### src/rtl/fp16_mul_arbiter.sv
// Two-port round-robin front end sharing one MUL_LAT-cycle fp16 multiplier, with credit-managed
// per-port response FIFOs. Defining FP16_ARB_STATS_EN adds saturating per-port grant counters.
module fp16_mul_arbiter #(
    parameter int MUL_LAT   = 2,
    parameter int RSP_DEPTH = 4
) (
    input  logic        CLK,
    input  logic        RESETn,
    input  logic        req_valid_0,
    output logic        req_ready_0,
    input  logic [15:0] req_A_0,
    input  logic [15:0] req_B_0,
    input  logic        req_valid_1,
    output logic        req_ready_1,
    input  logic [15:0] req_A_1,
    input  logic [15:0] req_B_1,
    output logic        rsp_valid_0,
    input  logic        rsp_ready_0,
    output logic [15:0] rsp_data_0,
    output logic        rsp_valid_1,
    input  logic        rsp_ready_1,
    output logic [15:0] rsp_data_1,
    output logic [15:0] mul_A,
    output logic [15:0] mul_B,
    input  logic [15:0] mul_out
`ifdef FP16_ARB_STATS_EN
    ,
    output logic [15:0] grant_cnt_0,
    output logic [15:0] grant_cnt_1
`endif
);

    localparam int PW = $clog2(RSP_DEPTH);
    localparam int CW = PW + 1;

    logic [CW-1:0]      r_credit [2];
    logic [CW-1:0]      r_count  [2];
    logic [PW-1:0]      r_wrPtr  [2];
    logic [PW-1:0]      r_rdPtr  [2];
    logic [15:0]        r_fifo   [2][RSP_DEPTH];
    logic               r_lastGrant;
    logic [MUL_LAT-1:0] r_tagValid;
    logic [MUL_LAT-1:0] r_tagPort;

    logic [1:0] w_reqValid;
    logic [1:0] w_rspReady;
    logic [1:0] w_creditOk;
    logic [1:0] w_elig;
    logic [1:0] w_ready;
    logic [1:0] w_issue;
    logic [1:0] w_write;
    logic [1:0] w_rspValid;
    logic [1:0] w_pop;

    // Ready is offered from credit and the other port's eligibility only, never from our own valid.
    always_comb begin
        w_reqValid = {req_valid_1, req_valid_0};
        w_rspReady = {rsp_ready_1, rsp_ready_0};
        w_creditOk = '0;
        w_rspValid = '0;
        w_write    = '0;
        for (int p = 0; p < 2; p++) begin
            w_creditOk[p] = (r_credit[p] < CW'(RSP_DEPTH));
            w_rspValid[p] = (r_count[p] != '0);
            w_write[p]    = r_tagValid[MUL_LAT-1] && (r_tagPort[MUL_LAT-1] == p[0]);
        end
        w_elig     = w_reqValid & w_creditOk;
        w_ready[0] = RESETn & w_creditOk[0] & (~w_elig[1] | r_lastGrant);
        w_ready[1] = RESETn & w_creditOk[1] & (~w_elig[0] | ~r_lastGrant);
        w_issue    = w_ready & w_reqValid;
        w_pop      = w_rspValid & w_rspReady;
        mul_A      = '0;
        mul_B      = '0;
        if (w_issue[0]) begin
            mul_A = req_A_0;
            mul_B = req_B_0;
        end else if (w_issue[1]) begin
            mul_A = req_A_1;
            mul_B = req_B_1;
        end
    end

    assign req_ready_0 = w_ready[0];
    assign req_ready_1 = w_ready[1];
    assign rsp_valid_0 = w_rspValid[0];
    assign rsp_valid_1 = w_rspValid[1];
    assign rsp_data_0  = w_rspValid[0] ? r_fifo[0][r_rdPtr[0]] : '0;
    assign rsp_data_1  = w_rspValid[1] ? r_fifo[1][r_rdPtr[1]] : '0;

    always_ff @(posedge CLK or negedge RESETn) begin
        if (!RESETn) begin
            r_tagValid  <= '0;
            r_tagPort   <= '0;
            r_lastGrant <= 1'b1;
        end else begin
            r_tagValid[0] <= |w_issue;
            r_tagPort[0]  <= w_issue[1];
            for (int i = 1; i < MUL_LAT; i++) begin
                r_tagValid[i] <= r_tagValid[i-1];
                r_tagPort[i]  <= r_tagPort[i-1];
            end
            if (|w_issue) begin
                r_lastGrant <= ~r_lastGrant;
            end
        end
    end

    // Credit covers in-flight plus queued results, so a tagged write always finds space.
    always_ff @(posedge CLK or negedge RESETn) begin
        if (!RESETn) begin
            for (int p = 0; p < 2; p++) begin
                r_credit[p] <= '0;
                r_count[p]  <= '0;
                r_wrPtr[p]  <= '0;
                r_rdPtr[p]  <= '0;
            end
        end else begin
            for (int p = 0; p < 2; p++) begin
                r_credit[p] <= r_credit[p] + CW'(w_issue[p]) - CW'(w_pop[p]);
                r_count[p]  <= r_count[p] + CW'(w_write[p]) - CW'(w_pop[p]);
                if (w_write[p]) begin
                    r_wrPtr[p] <= r_wrPtr[p] + PW'(1);
                end
                if (w_pop[p]) begin
                    r_rdPtr[p] <= r_rdPtr[p] + PW'(1);
                end
            end
        end
    end

    always_ff @(posedge CLK) begin
        for (int p = 0; p < 2; p++) begin
            if (w_write[p]) begin
                r_fifo[p][r_wrPtr[p]] <= mul_out;
            end
        end
    end

`ifdef FP16_ARB_STATS_EN
    logic [15:0] r_grantCnt [2];

    always_ff @(posedge CLK or negedge RESETn) begin
        if (!RESETn) begin
            r_grantCnt[0] <= '0;
            r_grantCnt[1] <= '0;
        end else begin
            for (int p = 0; p < 2; p++) begin
                if (w_issue[p] && (r_grantCnt[p] != 16'hFFFF)) begin
                    r_grantCnt[p] <= r_grantCnt[p] + 16'd1;
                end
            end
        end
    end

    assign grant_cnt_0 = r_grantCnt[0];
    assign grant_cnt_1 = r_grantCnt[1];
`endif

endmodule

### config.mk
export PLATFORM = ihp-sg13g2
export DESIGN_NAME = fp16_mul_arbiter
export DESIGN_NICKNAME = d
export VERILOG_FILES = /design/src/rtl/fp16_mul_arbiter.sv
export SDC_FILE = /design/constraint.sdc
export NUM_CORES = 1
export LEC_CHECK = 0
export ABC_CLOCK_PERIOD_IN_PS = 1600
export BUFFER_PORTS_ARGS = -buffer_cell sg13g2_buf_2
export CAP_MARGIN = 40
export CORE_ASPECT_RATIO = 0.5
export CORE_MARGIN = 17
export CORE_UTILIZATION = 46
export CTS_CLUSTER_SIZE = 7
export DETAILED_ROUTE_END_ITERATION = 10
export HOLD_SLACK_MARGIN = 0.08
export PLACE_DENSITY_LB_ADDON = 0.3
export SYNTH_ARGS = -nofsm -noshare
export SYNTH_HDL_FRONTEND = slang
export SYNTH_SLANG_ARGS = --single-unit
### constraint.sdc
create_clock -name CLK -period 1.6 [get_ports CLK]
set_input_delay 0.16 -clock CLK [delete_from_list [all_inputs] [get_ports CLK]]
set_output_delay 0.16 -clock CLK [all_outputs]
set_load 0.1 [all_outputs]
==> Word level (Yosys, flattened, before mapping) <==
Memory sizes are Yosys's and may differ from the RTL's.
Index checks and enable logic that the tools add are counted.
{ "totals": {"register_bits": 25, "ramBits": 128, "inputBits": 86, "out_inout_bits": 68, "elab_cells": 80, "memories": 1} }
{ "op_classes": {"addsub": 12, "n_lt_le_gt_ge": 8, "n_mux": 23, "n_bitwise": 17, "reduce_logical": 8} }
{ "mem_list": {"columns": ["memory", "words", "width", "rd", "rd_ports_with_merged_regs", "wr", "line_no", "text"], "rows": [
  ["r_fifo", 2, 64, 2, 0, 1, "40", "logic [15:0] r_fifo [2][RSP_DEPTH];"]
]} }
{ "ops": {"columns": ["cell", "count"], "rows": [
  ["$mux 64", 4],
  ["$mux 16", 12],
  ["$bmux 16 s2", 2],
  ["$demux 16 s2", 2],
  ["$reduce_or 64->1", 1],
  ["$add 3x1->3", 4],
  ["$ge 3x3->1 const B", 4],
  ["$not 2->3", 4],
  ["$sub 3x1->3", 4],
  ["$add 2x1->2 const B", 4],
  ["$and 2x2->2", 3],
  ["$lt 3x1->1 const B", 2],
  ["$lt 3x3->1 const B", 2],
  ["$reduce_bool 3->1", 2],
  ["$and 1x1->1", 4],
  ["$logic_and 1x1->1", 4],
  ["$not 1->1", 4],
  ["$mux 1", 3],
  ["$or 1x1->1", 2],
  ["$reduce_or 2->1", 1]
]} }

==> Depth between registers and ports, before layout <==
Gate-level depths: netlist of run 1.
{ "depth": {"ltp_word": 8, "depth_mapped": 6, "ltp_nobuf": 5} }

==> Worst setup path after synthesis of run 1 <==
OpenSTA, ideal clock, no wires.
{ "synth_timing": {"kind": "reg2out", "start": "register r_count[1] (netlist name)", "end": "output rsp_data_1[10]", "t_arrival_ns": 1.285, "required_time_ns": 1.440, "slack_ns": 0.155, "stages_incl_launch_ff": 5, "n_path_buf": 2, "path_cell_list": "dfrbpq_1 -> or3_1 -> buf_4 -> buf_1 -> and2_1"} }
{ "synth_via": {"elab_chain_len": 2} }
{ "synth_rtl": {"columns": ["item", "line_no", "text"], "rows": [
  ["from (decl)", "37", "logic [CW-1:0] r_count [2];"],
  ["from (signal, indexed assignment)", "120", "r_count[p] <= r_count[p] + CW'(w_write[p]) - CW'(w_pop[p]);"],
  ["$reduce_bool 3->1", "64", "w_rspValid[p] = (r_count[p] != '0);"],
  ["named net rsp_valid_1", "20", "output logic rsp_valid_1,"],
  ["$mux 16", "88", "assign rsp_data_1 = w_rspValid[1] ? r_fifo[1][r_rdPtr[1]] : '0;"],
  ["to (decl)", "22", "output logic [15:0] rsp_data_1,"]
]} }
The timed path passes the listed nets, and every way through them passes these cells.

==> Worst setup path after layout of run 1 <==
{ "layout_timing": {"start": "register r_rdPtr[2] (netlist name)", "end": "output rsp_data_0[0]"} }
{ "layout_via": {"elab_chain_len": 5} }
{ "layout_rtl": {"columns": ["item", "line_no", "text"], "rows": [
  ["from (decl)", "39", "logic [PW-1:0] r_rdPtr [2];"],
  ["from (signal, indexed assignment)", "125", "r_rdPtr[p] <= r_rdPtr[p] + PW'(1);"],
  ["$not 2->3 (implied by the code)", "87", "assign rsp_data_0 = w_rspValid[0] ? r_fifo[0][r_rdPtr[0]] : '0;"],
  ["$bmux 16 s2", "87", null],
  ["$mux 16 (implied by the code) (2 in a row)", "87", null],
  ["$mux 16", "87", null],
  ["to (decl)", "19", "output logic [15:0] rsp_data_0,"]
]} }
No other way between the ends. The select of a mux whose other input is x is not followed.

==> results of run 1 <==
[what timing repair did]
item                       4_1_cts  5_1_grt
setup buffers                    1        4
hold endpoints to repair       128        0
pin swaps                        0        2
setup endpoints to repair       40       56
hold buffers                    19        0
gates resized for setup          7       17
[power by group]
| group | switching, mW | internal [mW] | total (mW) |
|---|---|---|---|
| sequential | 0.668 | 7.46 | 8.13 |
| clock | 1.32 | 2.97 | 4.29 |
| combinational | 4.17 | 3.59 | 7.77 |
| total | 6.16 | 14.0 | 20.2 |
[logic make-up (layout without fill, tap and decap cells)]
logic type | after synthesis | count (layout)
multiplexers | 162 | 162
AND/OR/NAND/NOR | 88 | 88
other | 1 | 128
flip-flops | 153 | 153
XOR/XNOR | 17 | 17
AO/OA/AOI/OAI | 46 | 46
buffers and inverters | 93 | 319
[routing by layer]
layer / wire length (um) / up-vias
Metal5: 0 / -
Metal4: 105 / 0
Metal3: 11900 / 31
Metal2: 14500 / 2308
Metal1: - / 2705
[through the flow]
step	worst slack (ns)	std cells	setup TNS, ns	utilization [%]
2_1_floorplan	0.155	687	0	-
3_3_place_gp	0.333	833	0	59.9
3_5_place_dp	0.289	833	0	59.9
4_1_cts	-0.00963	909	-0.0239	66.5
5_1_grt	-0.000258	913	-0.000258	66.9
6_report	0.0918	913	0	66.9
[registers in the layout, indices dropped and copies added, names as in the netlist]
register / cells
r_count: 6
r_credit: 6
r_fifo: 128
r_lastGrant: 1
r_rdPtr: 4
r_tagPort: 2
r_tagValid: 2
r_wrPtr: 4
[synth_stat cells, types with 3 or more instances]
cell and count:
o21ai_1 4, mux2_2 12, nand2b_1 4, dfrbpq_1 153, mux2_1 118, buf_4 9, a21oi_1 7, mux4_1 32
buf_8 16, and2_1 34, nor2_1 3, nor2b_1 5, a22oi_1 33, buf_2 7, inv_1 38, xnor2_1 17
nand2_2 4, buf_16 3, nor3_2 6, buf_1 19, nand3b_1 6, nand3_1 8
[how the worst max path moves through the flow]
stage / start / endpoint / slack, ns / cells past startpoint
after floorplan: r_count[1]$_DFF_PN0_ / rsp_data_1[10] / 0.15 / 4
after global placement: RESETn / mul_B[4] / 0.33 / 7
after detailed placement: RESETn / mul_B[4] / 0.29 / 7
after CTS: r_rdPtr[2]$_DFFE_PN0P_ / rsp_data_0[11] / -0.01 / 4
after global routing: r_credit[2]$_DFF_PN0_ / mul_B[12] / -0.0003 / 7
final: r_rdPtr[2]$_DFFE_PN0P_ / rsp_data_0[0] / 0.09 / 4
[layout make-up]
type | count | area [sq um] | share of cell area [%]
Clock buffer | 49 | 1500 | 7.85
Clock inverter | 7 | 38.1 | 0.199
Inverter | 39 | 218 | 1.14
Multi-Input combinational cell | 313 | 5240 | 27.4
Sequential cell | 153 | 7500 | 39.1
Tie cell | 128 | 929 | 4.85
Timing Repair Buffer | 224 | 3720 | 19.5
[worst max-delay path, stage by stage, from the launching register on]
cell,delay (ns)
dfrbpq_2,0.25
buf_4,0.19
mux4_1,0.26
and2_1,0.08
buf_2,0.19
==> flow_summary.json, run 1 <==
{
  "drt_iter0_drc": 194,
  "use_metal2_pct": 19.8,
  "period_needed_ns": 1.51,
  "cts_tree": "done",
  "ys_ff_latch": 153,
  "grt_pass1_wl_mm": 40.8,
  "reg2reg_depth": 5,
  "clock.fmax_ghz": 0.663,
  "tightest_slew_ns": 0.271,
  "busiest_layer": "Metal2",
  "antenna_found_initial": 0,
  "synth_top_area_share_pct": 54.3,
  "grtUsagemetal3_pct": 13.4,
  "diodes": 0,
  "finalPower_mw": 20.2,
  "die_y_um": 156,
  "hold_start": "RESETn",
  "critical_path_arrival_ns": 1.35,
  "cts_max_level": 5,
  "routed_wl_mm": 26.5,
  "root_buffer": "buf_8",
  "nets": 994,
  "crit_fanout": 8,
  "layout_common_cells": "dfrbpq_1 (152), buf_2 (128), tiehi (128)",
  "yosys.area.top_type": "dfrbpq_1",
  "yosysSeqAreaShare_pct": 54.3,
  "first_pass_iters": 4,
  "slew_violations": 0,
  "setup_viol": 0,
  "taps": 0,
  "rows": 31,
  "drive_gt1_share_pct": 28.4,
  "initial_core_util_pct": 48.2,
  "die-area_sq_um": 43700,
  "grt_max_degree": 17,
  "min_path_type": "input port to flop",
  "ios": 154,
  "cts.clk_slew.worst_paths_ns": 0.03,
  "drv_fanout": 1,
  "final_common_cell": "dfrbpq_1",
  "syn_inst": 560,
  "synth_xor_area_share_pct": 1.79,
  "port_buffers": 153,
  "wl_per_cell_um": 29.0,
  "cap_viol_max_count": 0,
  "antenna_left": 0,
  "num-fill-cells": 1251,
  "r2r-start": "r_tagValid[1]$_DFF_PN0_",
  "clk_latency_ns": 0.37,
  "grt_pass1_vias": 5742,
  "grtUsageTotal_pct": 8.13,
  "worst-setup-path-type": "flop to primary output",
  "reg2reg_setup_slack_ns": 0.35,
  "cts_buffer_depth": 3,
  "synth.top_cells.by_area": "dfrbpq_1 (54%), mux2_1 (16%), mux4_1 (8.8%)",
  "vias_per_cell": 5.52,
  "violations": "fanout limit",
  "die_x_um": 279,
  "start_kind": "flop",
  "synth_compound_area_share_pct": 3.51,
  "metal4_usage_pct": 0.0203,
  "end_kind": "primary output",
  "peakVddDrop_v": 0.0126,
  "muxShareOfSynthArea_pct": 26.1,
  "holdPathStages": 5,
  "cp.required_ns": 1.44,
  "final_design_area_no_fill_sq_um": 19200,
  "place_area_sq_um": 17200,
  "coreArea_sq_um": 28600,
  "synth_comb_area_leader": "multiplexers",
  "hold_ws_ns": 0.190,
  "holdPathEnd": "r_credit[5]$_DFF_PN0_",
  "drcViolationCount": 0,
  "clkSinkCount": 153,
  "gp_congestion": 0.617,
  "synth_simple_gate_area_share_pct": 6.55,
  "dp_hpwl_mm": 19.9,
  "yosys_warnings": 1,
  "synth_ff_type": "dfrbpq_1",
  "power.density_nw_per_um2": 1050,
  "synth_area_sq_um": 13800,
  "power.leakage_nw": 794,
  "slew_headroom_pct": 89.2,
  "r2r-end": "r_fifo[0][6]$_DFFE_PP_",
  "grt.overflow.total": 0,
  "synth.avg_cell_area_sq_um": 24.6,
  "synth_cell_types": 37,
  "hold_violations": 0,
  "cts_buffers": 49,
  "area_growth_pct": 38.8,
  "clock_skew_ns": 0.00991,
  "vias": 5044,
  "final.period_utilization_pct": 94.3,
  "status": "complete, but fails checks"
}
Note: power is estimated with default switching activity, not from simulation.
==> inputs of run 2 (changes only) <==
==> constraint.sdc (replaced) <==
create_clock -name CLK -period 1.6 [get_ports CLK]
set_input_delay 0.16 -clock CLK [delete_from_list [all_inputs] [get_ports CLK]]
set_output_delay 0.16 -clock CLK [all_outputs]
set_load 0.01 [all_outputs]
==> flow_summary.json, run 2 (synthesis results as in run 1) <==
{
  "status": "complete, but fails checks",
  "violations": "fanout limit",
  "grt_max_degree": 17,
  "layout_common_cells": "buf_2 (165), dfrbpq_1 (152), tiehi (128)",
  "worst-setup-path-type": "flop to primary output",
  "final_common_cell": "buf_2",
  "slew_headroom_pct": 85.0,
  "grt_pass1_vias": 5508,
  "slew_violations": 0,
  "setup_viol": 0,
  "die_x_um": 279,
  "tightest_slew_ns": 0.377,
  "hold_violations": 0,
  "root_buffer": "buf_8",
  "rsz0062_at_grt": "false",
  "grt_pass1_wl_mm": 38.4,
  "cts_buffers": 49,
  "cts_max_level": 5,
  "power.leakage_nw": 839,
  "clkSinkCount": 153,
  "cap_viol_max_count": 0,
  "die_y_um": 156,
  "instances_no_fill": 902,
  "place_area_sq_um": 15600,
  "largest_reg_flops": 128,
  "final.period_utilization_pct": 93.5,
  "nets": 983,
  "drcViolationCount": 0,
  "taps": 0,
  "dp_hpwl_mm": 18.7,
  "reg2reg_depth": 4,
  "ios": 154,
  "antenna_left": 0,
  "routed_wl_mm": 24.9,
  "clock.fmax_ghz": 0.669,
  "first_pass_iters": 4,
  "coreArea_sq_um": 28600,
  "start_kind": "flop",
  "diodes": 0,
  "place_inst": 826,
  "cts_buffer_depth": 3,
  "antenna_found_initial": 0,
  "cp.required_ns": 1.44,
  "rows": 31,
  "cts_tree": "done",
  "drv_fanout": 1,
  "peakVddDrop_v": 0.00938,
  "combinationalPowerShare_pct": 25.7,
  "port_buffers": 153,
  "p_sw_mw": 3.55,
  "clk_latency_ns": 0.36,
  "layout_setup_ws_ns": 0.104,
  "finalPower_mw": 16.7,
  "drive_gt1_share_pct": 27.6,
  "period_needed_ns": 1.50,
  "dp_worst_setup_slack_ns": 0.306,
  "grt.overflow.total": 0,
  "clock_skew_ns": 0.00347,
  "initial_core_util_pct": 48.2,
  "power.density_nw_per_um2": 953,
  "pwr-share-seq_pct": 48.8,
  "crit_fanout": 8,
  "power_frac_clock_pct": 25.5,
  "die-area_sq_um": 43700,
  "critical_path_arrival_ns": 1.34,
  "gp_congestion": 0.604,
  "drt_iter0_drc": 139,
  "grtUsageTotal_pct": 7.57,
  "end_kind": "primary output",
  "vias_per_cell": 5.52,
  "area_growth_pct": 26.6,
  "setup_tns_ns": 0,
  "cts.clk_slew.worst_paths_ns": 0.02,
  "internal-power_mw": 13.1,
  "swShare_pct": 21.3,
  "fin_util_pct": 61.0,
  "vias": 4979,
  "holdPathStages": 4,
  "final_design_area_no_fill_sq_um": 17500,
  "wl_per_cell_um": 27.6,
  "hold_ws_ns": 0.109,
  "min_path_type": "input port to flop"
}
## run 2: cell types whose count changed in the layout (fill, tap and decap cells not counted), sizes merged
| cell | before | now |
|---|---|---|
| buf | 254 | 243 |
## run 2: worst max-delay path, cell delays in order, from the launching register on
cell	delay (ns)
dfrbpq_1	0.25
buf_2	0.25
mux4_1	0.27
and2_1	0.10
buf_2	0.09
## run 2: area by class of cell
class	count	area, sq um
clock buffers	49	1500
fillers	1378	11200
repair buffers	213	2060
multi-input cells	313	5240
clock inverters	7	38.1
inverters	39	218
flip-flops and latches	153	7500
tie cells	128	929
## run 2: final timing paths
| path | from | to | slack [ns] |
|---|---|---|---|
| setup / recovery | r_rdPtr[0]$_DFFE_PN0P_ | rsp_data_1[0] | 0.10 |
| hold / removal | req_valid_0 | r_credit[5]$_DFF_PN0_ | 0.11 |
| setup reg to reg | r_wrPtr[0]$_DFFE_PN0P_ | r_fifo[0][104]$_DFFE_PP_ | 0.34 |
| hold reg to reg | r_tagValid[0]$_DFF_PN0_ | r_tagValid[1]$_DFF_PN0_ | 0.19 |
| max in group asynchronous | RESETn | r_wrPtr[1]$_DFFE_PN0P_ | 1.07 |
| min in group asynchronous | RESETn | r_tagValid[0]$_DFF_PN0_ | 0.23 |
## run 2: repair_timing
action / 4_1_cts / 5_1_grt
gates resized for setup: 1 / 7
endpoints found under the setup margin: 11 / 41
hold buffers: 19 / 0
setup buffers: 1 / 0
endpoints found under the hold margin: 127 / 0
cloned: 0 / 0
## run 2: metal layers
layer	routed length [um]	share of wire [%]	global-route usage [%]	up-vias
Metal1	-	-	-	2693
Metal3	11000	44	12.6	52
Metal4	225	0.90	0	2
Metal2	13700	55	18.3	2232
Metal5	30	0.12	0	-
## run 2: power groups by stage
stage / clock [mW] / sequential [mW] / combinational, mW
after CTS: 4.30 / 8.14 / 4.35
after floorplan: 0 / 7.89 / 3.39
after global placement: 0 / 8.13 / 4.23
after detailed placement: 0 / 8.18 / 4.29
after global routing: 4.49 / 8.27 / 4.67
final: 4.25 / 8.13 / 4.28
==> inputs of run 3 (changes only) <==
Settings changed: CORE_UTILIZATION 46 to 55.
==> flow_summary.json, run 3 (synthesis results as in run 1) <==
{
  "power.leakage_nw": 593,
  "setup_viol": 0,
  "cts_buffer_depth": 3,
  "vias": 5168,
  "final_common_cell": "buf_2",
  "pwr-share-seq_pct": 48.9,
  "cp_slowest_cell": "and3_2",
  "wl_per_cell_um": 28.2,
  "crit_fanout": 6,
  "combinationalPowerShare_pct": 25.8,
  "clkSinkCount": 153,
  "first_pass_iters": 4,
  "grt_pass1_wl_mm": 39.9,
  "holdPathStages": 4,
  "cts_tree": "done",
  "hold_ws_ns": 0.0961,
  "antenna_left": 0,
  "num-fill-cells": 995,
  "grt_pass1_vias": 5698,
  "ios": 154,
  "clock.fmax_ghz": 0.676,
  "gp_congestion": 0.613,
  "grt.overflow.total": 0,
  "drive_gt1_share_pct": 27.8,
  "end_kind": "primary output",
  "largest_reg_flops": 128,
  "cts.clk_slew.worst_paths_ns": 0.03,
  "cts_buffers": 49,
  "coreArea_sq_um": 24500,
  "hold_violations": 0,
  "tightest_slew_ns": 0.313,
  "layout_common_cells": "buf_2 (166), dfrbpq_1 (152), tiehi (128)",
  "grtUsageTotal_pct": 9.02,
  "clk_latency_ns": 0.37,
  "cap_viol_max_count": 0,
  "final.period_utilization_pct": 92.5,
  "crit_chain": "nor2b_1 > and3_2 > buf_1 > a22oi_1 > inv_1 > buf_2",
  "hold_start": "req_valid_0",
  "slowest_delay_ns": 0.22,
  "die_x_um": 258,
  "rows": 29,
  "reg2reg_depth": 4,
  "final_design_area_no_fill_sq_um": 17500,
  "holdPathEnd": "r_credit[5]$_DFF_PN0_",
  "initial_core_util_pct": 56.3,
  "r2r-start": "r_tagPort[1]$_DFF_PN0_",
  "diodes": 0,
  "instances_no_fill": 903,
  "finalPower_mw": 16.7,
  "place_inst": 827,
  "die_y_um": 146,
  "drt_iter0_drc": 190,
  "clock_skew_ns": 0.00620,
  "worst-setup-path-type": "flop to primary output",
  "period_needed_ns": 1.48,
  "slew_violations": 0,
  "start_kind": "flop",
  "root_buffer": "buf_8",
  "slew_headroom_pct": 87.5,
  "peakVddDrop_v": 0.00679,
  "area_growth_pct": 26.6,
  "critical_path_arrival_ns": 1.32,
  "reg2reg_setup_slack_ns": 0.37,
  "place_area_sq_um": 15600,
  "drv_fanout": 1,
  "grt_max_degree": 17,
  "power.density_nw_per_um2": 958,
  "cp.required_ns": 1.44,
  "dp_hpwl_mm": 18.9,
  "status": "complete, but fails checks",
  "p_sw_mw": 3.62,
  "taps": 0,
  "die-area_sq_um": 37700,
  "swShare_pct": 21.6,
  "min_path_type": "input port to flop",
  "antenna_found_initial": 0,
  "vias_per_cell": 5.72,
  "drcViolationCount": 0,
  "r2r-end": "r_fifo[0][122]$_DFFE_PP_",
  "cts_max_level": 5,
  "internal-power_mw": 13.1,
  "routed_wl_mm": 25.4,
  "nets": 984,
  "port_buffers": 153,
  "power_frac_clock_pct": 25.4,
  "violations": "fanout limit"
}
[run 3: cell count changes in the layout (fill, tap and decap cells not counted), sizes merged]
cell         previous run  this run
dlygate4sd3            19        18
buf                   243       245
[run 3: critical path, delay by kind of cell, from the launching register on]
kind | cells | cell delay, ns
compound gates | 1 | 0.10
buf+inv | 3 | 0.28
flops | 1 | 0.21
simple gates | 2 | 0.36
[run 3: worst max path at each step]
| stage | startpoint | end | slack [ns] | depth (start not counted) |
|---|---|---|---|---|
| after floorplan | r_tagValid[1]$_DFF_PN0_ | r_fifo[0][10]$_DFFE_PP_ | 0.66 | 6 |
| after global placement | r_tagPort[1]$_DFF_PN0_ | r_fifo[0][123]$_DFFE_PP_ | 0.35 | 4 |
| after detailed placement | RESETn | mul_A[5] | 0.36 | 8 |
| after CTS | r_rdPtr[2]$_DFFE_PN0P_ | rsp_data_0[0] | 0.03 | 4 |
| after global routing | r_credit[2]$_DFF_PN0_ | mul_B[9] | -0.007 | 6 |
| final | r_credit[5]$_DFF_PN0_ | mul_B[14] | 0.12 | 6 |
[run 3: power groups by stage]
| stage | combinational, mW | sequential [mW] | clock [mW] |
|---|---|---|---|
| 6_report | 4.31 | 8.18 | 4.25 |
| 5_1_grt | 4.69 | 8.32 | 4.46 |
| 4_1_cts | 4.36 | 8.18 | 4.28 |
| 3_5_place_dp | 4.28 | 8.21 | 0 |
| 3_3_place_gp | 4.20 | 8.15 | 0 |
| 2_1_floorplan | 3.39 | 7.89 | 0 |
[run 3: layer usage]
layer | global-route usage, % | vias to the layer above | wire (um)
Metal1 | - | 2687 | -
Metal5 | 0 | - | 0
Metal2 | 22.6 | 2374 | 14200
Metal4 | 0.230 | 0 | 580
Metal3 | 14.1 | 107 | 10600
[run 3: final cells by class]
type                    instances  area [sq um]  area share [%]
tie cells                     128           929            5.31
clock buffers                  49          1500            8.60
repair buffers                214          2060            11.8
flip-flops and latches        153          7500            42.9
clock inverters                 7          38.1           0.218
multi-input cells             313          5240            30.0
inverters                      39           218            1.25
[run 3: per-stage QoR]
stage / setup slack, ns / utilization [%] / TNS [ns]
3_5_place_dp: 0.359 / 63.6 / 0
5_1_grt: -0.00682 / 71.3 / -0.00682
4_1_cts: 0.0304 / 71.2 / 0
6_report: 0.120 / 71.3 / 0
2_1_floorplan: 0.659 / - / 0
3_3_place_gp: 0.350 / 63.6 / 0
[run 3: what timing repair did]
action	CTS	global route
hold buffers	18	0
endpoints found under the setup margin	7	39
gates resized for setup	0	11
hold endpoints to repair	126	0
setup buffers	2	0
cloned	0	0
